<file path="config.mk">
export PLATFORM = asap7
export DESIGN_NAME = binary_add_sub_pipe_flat
export DESIGN_NICKNAME = d
export VERILOG_FILES = /design/src/rtl/binary_add_sub_pipe_pkg.sv /design/src/rtl/binary_add_sub_pipe_if.sv /design/src/rtl/binary_add_sub_pipe_add_seg.sv /design/src/rtl/binary_add_sub_pipe.sv /design/src/flat_wrapper.sv
export SDC_FILE = /design/constraint.sdc
export NUM_CORES = 1
export LEC_CHECK = 0
export BUFFER_PORTS_ARGS = -buffer_cell BUFx2_ASAP7_75t_R
export CORE_AREA = 1 1 12.5 12.7
export CORNER = WC
export DETAILED_ROUTE_END_ITERATION = 10
export DIE_AREA = 0 0 13.5 13.7
export PLACE_DENSITY = 0.83
export SYNTH_ARGS = -nofsm -noshare
export SYNTH_HDL_FRONTEND = slang
export SYNTH_SLANG_ARGS = --single-unit
export TNS_END_PERCENT = 5
</file>
<file path="constraint.sdc">
# times in ps, capacitances in fF
create_clock -name clk -period 1520 [get_ports clk]
set_input_delay 76 -clock clk [delete_from_list [all_inputs] [get_ports clk]]
set_output_delay 76 -clock clk [all_outputs]
set_load 0.5 [all_outputs]
</file>
<file path="src/rtl/binary_add_sub_pipe_pkg.sv">
// ---------------------------------------------------------------------------
// binary_add_sub_pkg
// Shared definitions for the segmented add/subtract pipeline: the operation
// mode encoding, default operand and carry-segment widths, and a helper that
// derives the pipeline depth from them.
// Ports: none (package).
// ---------------------------------------------------------------------------
package binary_add_sub_pkg;

    typedef enum logic {
        ADD = 1'b0,
        SUB = 1'b1
    } mode_e;

    localparam int DEF_WIDTH = 16;
    localparam int DEF_SEG_W = 4;

    // One pipeline stage per carry segment.
    function automatic int num_seg(input int width, input int seg_w);
        return width / seg_w;
    endfunction

endpackage

</file>
<file path="src/rtl/binary_add_sub_pipe_if.sv">
// ---------------------------------------------------------------------------
// binary_add_sub_pipe_if
// Operand/result handshake bundle for binary_add_sub_pipe.
// Ports (signals):
//   in_valid / in_ready   operand beat handshake (source -> block)
//   M, A, B               mode (0 add, 1 subtract) and operands
//   out_valid / out_ready result beat handshake (block -> sink)
//   Sum, Co, Ovf, Zero    result, raw MSB carry, signed overflow, Sum == 0
// Modports: master = stimulus/consumer side, slave = the pipeline.
// ---------------------------------------------------------------------------
interface binary_add_sub_pipe_if
    import binary_add_sub_pkg::*;
#(
    parameter int WIDTH = DEF_WIDTH
);

    logic             in_valid;
    logic             in_ready;
    logic             M;
    logic [WIDTH-1:0] A;
    logic [WIDTH-1:0] B;
    logic             out_valid;
    logic             out_ready;
    logic [WIDTH-1:0] Sum;
    logic             Co;
    logic             Ovf;
    logic             Zero;

    modport master (
        output in_valid, M, A, B, out_ready,
        input  in_ready, out_valid, Sum, Co, Ovf, Zero
    );

    modport slave (
        input  in_valid, M, A, B, out_ready,
        output in_ready, out_valid, Sum, Co, Ovf, Zero
    );

endinterface

</file>
<file path="src/rtl/binary_add_sub_pipe_add_seg.sv">
// ---------------------------------------------------------------------------
// add_seg
// SEG_W-bit ripple-carry slice used by each pipeline stage.
// Ports:
//   a, b  in   SEG_W  slice operands (b already conditionally inverted)
//   cin   in   1      carry into bit 0
//   s     out  SEG_W  slice sum
//   cout  out  1      carry out of the slice MSB
//   cmsb  out  1      carry into the slice MSB (used for signed overflow)
// ---------------------------------------------------------------------------
module add_seg
    import binary_add_sub_pkg::*;
#(
    parameter int SEG_W = DEF_SEG_W
) (
    input  logic [SEG_W-1:0] a,
    input  logic [SEG_W-1:0] b,
    input  logic             cin,
    output logic [SEG_W-1:0] s,
    output logic             cout,
    output logic             cmsb
);

    logic [SEG_W:0] c;

    always_comb begin
        c    = '0;
        s    = '0;
        c[0] = cin;
        for (int i = 0; i < SEG_W; i++) begin
            s[i]   = a[i] ^ b[i] ^ c[i];
            c[i+1] = (a[i] & b[i]) | (c[i] & (a[i] ^ b[i]));
        end
    end

    assign cout = c[SEG_W];
    assign cmsb = c[SEG_W-1];

endmodule

</file>
<file path="src/rtl/binary_add_sub_pipe.sv">
// ---------------------------------------------------------------------------
// binary_add_sub_pipe
// Carry-segmented add/subtract pipeline. Stage k adds bits
// [k*SEG_W +: SEG_W] using the carry registered by stage k-1; the operand
// bits a stage has not reached yet travel alongside in skew registers, and the
// finished low result segments travel forward so the full word lines up at
// the last stage. Subtract is A + ~B + 1 (carry-in = M). Latency is NSEG
// cycles, one beat per cycle; the whole pipe stalls together when the output
// is held.
// Ports:
//   clk    in   rising-edge clock
//   rst_n  in   synchronous active-low reset
//   bus    slave modport of binary_add_sub_pipe_if (handshake, operands,
//          result flags)
// ---------------------------------------------------------------------------
module binary_add_sub_pipe
    import binary_add_sub_pkg::*;
#(
    parameter int WIDTH = DEF_WIDTH,
    parameter int SEG_W = DEF_SEG_W
) (
    input  logic                  clk,
    input  logic                  rst_n,
    binary_add_sub_pipe_if.slave  bus
);

    localparam int NSEG = num_seg(WIDTH, SEG_W);

    if (WIDTH < 4 || SEG_W < 1 || (WIDTH % SEG_W) != 0) begin : g_param_err
        $error("binary_add_sub_pipe: WIDTH must be >= 4 and a multiple of SEG_W");
    end

    logic advance;
    logic last_v;

    for (genvar k = 0; k < NSEG; k++) begin : g_st
        localparam int RW = (k + 1) * SEG_W;

        logic [SEG_W-1:0] a_seg;
        logic [SEG_W-1:0] b_seg;
        logic [SEG_W-1:0] b_eff;
        logic [SEG_W-1:0] s_seg;
        logic             cin;
        logic             m_in;
        logic             v_in;
        logic             cout;
        logic             cmsb;
        logic             load;
        logic [RW-1:0]    r_new;

        logic             v_q, v_d;
        logic             c_q, c_d;
        logic [RW-1:0]    r_q, r_d;

        if (k == 0) begin : g_src
            assign a_seg = bus.A[SEG_W-1:0];
            assign b_seg = bus.B[SEG_W-1:0];
            assign cin   = bus.M;
            assign m_in  = bus.M;
            assign v_in  = bus.in_valid;
            assign r_new = s_seg;
        end else begin : g_src
            assign a_seg = g_st[k-1].g_skew.a_up_q[SEG_W-1:0];
            assign b_seg = g_st[k-1].g_skew.b_up_q[SEG_W-1:0];
            assign cin   = g_st[k-1].c_q;
            assign m_in  = g_st[k-1].g_skew.m_q;
            assign v_in  = g_st[k-1].v_q;
            assign r_new = {s_seg, g_st[k-1].r_q};
        end

        assign b_eff = (mode_e'(m_in) == SUB) ? ~b_seg : b_seg;

        add_seg #(
            .SEG_W (SEG_W)
        ) u_add_seg (
            .a    (a_seg),
            .b    (b_eff),
            .cin  (cin),
            .s    (s_seg),
            .cout (cout),
            .cmsb (cmsb)
        );

        // Data only moves with a real beat, so bubbles leave the last
        // result parked at the output instead of overwriting it.
        assign load = advance & v_in;

        always_comb begin
            v_d = v_q;
            c_d = c_q;
            r_d = r_q;
            if (advance) begin
                v_d = v_in;
            end
            if (load) begin
                c_d = cout;
                r_d = r_new;
            end
        end

        always_ff @(posedge clk) begin
            if (!rst_n) begin
                v_q <= 1'b0;
                c_q <= 1'b0;
                r_q <= '0;
            end else begin
                v_q <= v_d;
                c_q <= c_d;
                r_q <= r_d;
            end
        end

        // Operand bits above this stage's segment, plus the mode, ride along
        // so the next stage sees its own beat.
        if (k < NSEG - 1) begin : g_skew
            localparam int UW = WIDTH - RW;

            logic [UW-1:0] a_up_src;
            logic [UW-1:0] b_up_src;
            logic [UW-1:0] a_up_q, a_up_d;
            logic [UW-1:0] b_up_q, b_up_d;
            logic          m_q, m_d;

            if (k == 0) begin : g_up
                assign a_up_src = bus.A[WIDTH-1:SEG_W];
                assign b_up_src = bus.B[WIDTH-1:SEG_W];
            end else begin : g_up
                assign a_up_src = g_st[k-1].g_skew.a_up_q[UW+SEG_W-1:SEG_W];
                assign b_up_src = g_st[k-1].g_skew.b_up_q[UW+SEG_W-1:SEG_W];
            end

            always_comb begin
                a_up_d = a_up_q;
                b_up_d = b_up_q;
                m_d    = m_q;
                if (load) begin
                    a_up_d = a_up_src;
                    b_up_d = b_up_src;
                    m_d    = m_in;
                end
            end

            always_ff @(posedge clk) begin
                if (!rst_n) begin
                    a_up_q <= '0;
                    b_up_q <= '0;
                    m_q    <= 1'b0;
                end else begin
                    a_up_q <= a_up_d;
                    b_up_q <= b_up_d;
                    m_q    <= m_d;
                end
            end
        end
    end

    logic ovf_q, ovf_d;
    logic zero_q, zero_d;

    always_comb begin
        ovf_d  = ovf_q;
        zero_d = zero_q;
        if (g_st[NSEG-1].load) begin
            ovf_d  = g_st[NSEG-1].cmsb ^ g_st[NSEG-1].cout;
            zero_d = (g_st[NSEG-1].r_new == '0);
        end
    end

    always_ff @(posedge clk) begin
        if (!rst_n) begin
            ovf_q  <= 1'b0;
            zero_q <= 1'b0;
        end else begin
            ovf_q  <= ovf_d;
            zero_q <= zero_d;
        end
    end

    assign last_v        = g_st[NSEG-1].v_q;
    assign advance       = ~last_v | bus.out_ready;
    assign bus.in_ready  = advance;
    assign bus.out_valid = last_v;
    assign bus.Sum       = g_st[NSEG-1].r_q;
    assign bus.Co        = g_st[NSEG-1].c_q;
    assign bus.Ovf       = ovf_q;
    assign bus.Zero      = zero_q;

endmodule

</file>
<file path="src/flat_wrapper.sv">
// flat-port wrapper written by rule: the top's interface ports become plain ports
module binary_add_sub_pipe_flat import binary_add_sub_pkg::*;
#(
    parameter int WIDTH = DEF_WIDTH,
    parameter int SEG_W = DEF_SEG_W
)
  (clk, rst_n, bus_in_valid, bus_M, bus_A, bus_B, bus_out_ready, bus_in_ready, bus_out_valid, bus_Sum, bus_Co, bus_Ovf, bus_Zero);
  binary_add_sub_pipe_if #(.WIDTH(WIDTH)) bus_i ();
  input  logic clk;
  input  logic rst_n;
  input wire logic [$bits(bus_i.in_valid)-1:0] bus_in_valid;
  input wire logic [$bits(bus_i.M)-1:0] bus_M;
  input wire logic [$bits(bus_i.A)-1:0] bus_A;
  input wire logic [$bits(bus_i.B)-1:0] bus_B;
  input wire logic [$bits(bus_i.out_ready)-1:0] bus_out_ready;
  output wire logic [$bits(bus_i.in_ready)-1:0] bus_in_ready;
  output wire logic [$bits(bus_i.out_valid)-1:0] bus_out_valid;
  output wire logic [$bits(bus_i.Sum)-1:0] bus_Sum;
  output wire logic [$bits(bus_i.Co)-1:0] bus_Co;
  output wire logic [$bits(bus_i.Ovf)-1:0] bus_Ovf;
  output wire logic [$bits(bus_i.Zero)-1:0] bus_Zero;
  assign bus_i.in_valid = bus_in_valid;
  assign bus_i.M = bus_M;
  assign bus_i.A = bus_A;
  assign bus_i.B = bus_B;
  assign bus_i.out_ready = bus_out_ready;
  assign bus_in_ready = bus_i.in_ready;
  assign bus_out_valid = bus_i.out_valid;
  assign bus_Sum = bus_i.Sum;
  assign bus_Co = bus_i.Co;
  assign bus_Ovf = bus_i.Ovf;
  assign bus_Zero = bus_i.Zero;
  binary_add_sub_pipe #(.WIDTH(WIDTH), .SEG_W(SEG_W)) u_core (.clk(clk), .rst_n(rst_n), .bus(bus_i));
endmodule
</file>
==> results.cfg <==
[run_status]
outcome = complete, no violations

[timing]
clock_skew_ps = 7.18
slew_viol_final = 0
setup_violations = 0
fin_crit_ps = 602
setup_ws_ps = 918
final_hold_viol_count = 0
timing.final.crit_share_pct = 39.6
finalSetupTns_ps = 0
rsz0062_at_grt = no
max_slew_margin_pct = 7.06
worstMarginPinSlew_ps = 297
worst_hold_slack_ps = 24.4
max_freq_mhz = 1660

[synthesis]
ys_async_sr_fraction_pct = 0
synth.avg_cell_area_sq_um = 0.130
synth-main-ff-cell = DFFHQNx1
synth_compound_area_share_pct = 18.3
synth_area_leader_cell = DFFHQNx1
yosys-top-cells-area = DFFHQNx1 41%, OA211x2 16%, NAND2x1 9.4%
netlist.area_leader.share_pct = 41.4
yosysSeqAreaShare_pct = 41.4
synth-xor-area-share_pct = 3.61
netlist_instances = 547
yosys.area_share.simple_pct = 13.2
synth_comb_area_leader = buffers and inverters
synthTopCellsByCount = 101 x DFFHQNx1, 97 x OA211x2, 89 x BUFx2
synthAdderAreaFrac_pct = 4.31
synthMostInstantiatedCell = DFFHQNx1
syn-cell-area_sq_um = 71.1
synth-seq-cells = 101
synth_nets = 599
synth_cell_types = 24
ys.warnings.count = 1

[power]
power.internal_mw = 0.0989
vdd_drop_max_uv = 785
p_per_area_nw_per_um2 = 1890
p_sw_mw = 0.0316
power_mw = 0.131
power_frac_comb_pct = 15.9
p_sw_share_pct = 24.1
pwr-share-clk_pct = 31.0
p_leak_nw = 793
seq_power_share_pct = 53.1

[placed_design]
dp_hpwl_microns = 687
routabilityCongestion = 0.522
io_buffers = 57
preCtsSetupSlack_ps = 920

[setup_path]
worst_path_dominant_cell_family = adder cells
setup.worst_path.end_class = flip-flop
cp_data_arrival_time_ps = 675
critPathMaxFanout = 5
cp_common_cell = FAx1
path_cells = XNOR2x2 > FAx1 > FAx1 > FAx1 > FAx1 > AND4x1 > AO21x1
crit_slowest_cell = DFFHQNx1
critPathLaunchType = flip-flop
cp.required_ps = 1593
reg2reg_slack_ps = 918
crit_end = u_core.bus.Zero
r2r_start = u_core.g_st[2].g_skew.m_q
reg2reg_to = u_core.bus.Zero
slowest_delay_ps = 115
r2r_cells = 7
startpoint = u_core.g_st[2].g_skew.m_q
cp.depth = 7
timing.critical_path.buf_inv = 0
path_class = reg2reg

[global_route]
grt_first_pass_wirelength_microns = 1560
grt_pass1_vias = 3444
grt-ovfl-total = 0
track_usage_pct = 6.31
grt_max_degree = 103

[route]
drt_wl_total_microns = 937
firstDrtPassIters = 4
drtIter0Drc = 140
via_per_inst = 6.42
wl_per_cell_microns = 1.62
via_count = 3718
drt_drc_violations_left = 0
ant_nets = 0

[layout]
layout-drive-gt1-share_pct = 40.6
syn2layout_area_growth_pct = -2.11
nFillCells = 600
multi_input_area_sq_um = 28.0
layout.area.seq_sq_um = 29.5
fin_nets = 540
antenna_cells = 0

[job]
max_cap_viol_count = 0

[floorplanning]
num_io_pins = 58
rows = 43
die_area_sq_um = 185
core_area_sq_um = 133
die_x_microns = 13.5
start_util_pct = 53.5
die_h_microns = 13.7

[clocking]
htree_levels = 3
cts_buffer_depth = 2
clock-sinks = 101
numCtsBuffers = 9
clk_latency_ps = 95
hold_buffers = 0
clockRootBuffer = BUFx4
postCtsSetupRepairBufs = 0
cts_tree = done
cts-resized-gates = 0
clkTransAtPathRegs_ps = 43

[hold_path]
hold_class = in2reg
-- kinds of logic (layout without fill, tap and decap cells) --
group	count (synthesis)	after routing
adder cells (fa/ha/maj)	15	15
flip-flops	101	101
buffers and inverters	197	143
AO/OA/AOI/OAI	115	115
AND/OR/NAND/NOR	103	103
XOR/XNOR	16	16
-- sequential cells by signal, indices dropped and copies added, names as in the netlist --
signal and count:
u_core.bus.out_valid 1, u_core.g_st.c_q 3, u_core.g_st.g_skew.m_q 3, u_core.bus.Ovf 1, u_core.bus.Zero 1, u_core.g_st.g_skew.b_up_q 24
u_core.g_st.r_q 24, u_core.g_st.v_q 3, u_core.bus.Sum 16, u_core.bus.Co 1, u_core.g_st.g_skew.a_up_q 24
-- how the worst min path moves through the flow --
stage	from	end	slack [ps]	depth (start not counted)
CTS	bus_A[10]	u_core.g_st[0].g_skew.a_up_q[6]	22	2
global placement	u_core.g_st[2].r_q[10]	u_core.bus.Zero	112	2
detailed placement	u_core.g_st[2].r_q[10]	u_core.bus.Zero	113	2
global route	bus_A[15]	u_core.g_st[0].g_skew.a_up_q[11]	17	2
finish	bus_A[10]	u_core.g_st[0].g_skew.a_up_q[6]	24	2
floorplan	u_core.g_st[2].r_q[10]	u_core.bus.Zero	109	2
-- metrics by stage --
| step | instance area, sq um | util, % | instances |
|---|---|---|---|
| 2_1_floorplan | 71.1 | - | 547 |
| 3_3_place_gp | 67.3 | 50.7 | 563 |
| 3_5_place_dp | 67.3 | 50.7 | 563 |
| 4_1_cts | 69.6 | 52.3 | 579 |
| 5_1_grt | 69.6 | 52.3 | 579 |
| 6_report | 69.6 | 52.3 | 579 |
-- power by group through the flow --
stage	Sequential, mW	Clock, mW	Combinational [mW]
global route	0.0700	0.0428	0.0220
detailed placement	0.0723	0	0.0208
floorplan	0.0718	0	0.0230
global placement	0.0723	0	0.0205
finish	0.0697	0.0408	0.0208
CTS	0.0698	0.0412	0.0209
-- metal layers --
layer	vias to the layer above	track usage, %	wire length (microns)
M6	0	0	0
M2	1971	14.9	384
M4	22	2.98	100
M3	190	11.5	424
M1	1535	-	-
M5	0	1.76	27
M7	-	0	0
-- layout make-up --
cell class,instances,share of cell area (%)
Clock inverter,2,0.293
Clock buffer,14,2.93
Multi-Input combinational cell,249,40.3
Sequential cell,101,42.3
Tap cell,86,3.60
Inverter,68,4.38
Timing Repair Buffer,59,6.20
-- cells in the final DEF (no fill, tap or decap), types with 2 or more instances in the layout --
master / netlist / final
INVx5: 0 / 2
BUFx2: 89 / 59
XOR2x2: 8 / 8
FAx1: 15 / 15
OA21x2: 3 / 3
OR3x1: 10 / 10
OR2x2: 2 / 2
NAND2x1: 76 / 76
INVx1: 67 / 67
AO21x1: 14 / 14
NOR2x1: 3 / 3
NOR2x2: 3 / 3
BUFx10: 0 / 3
XNOR2x2: 8 / 8
DFFHQNx1: 101 / 101
BUFx4: 0 / 9
OA211x2: 97 / 97
AND4x1: 4 / 4
Note: power is estimated with default switching activity, not from simulation.
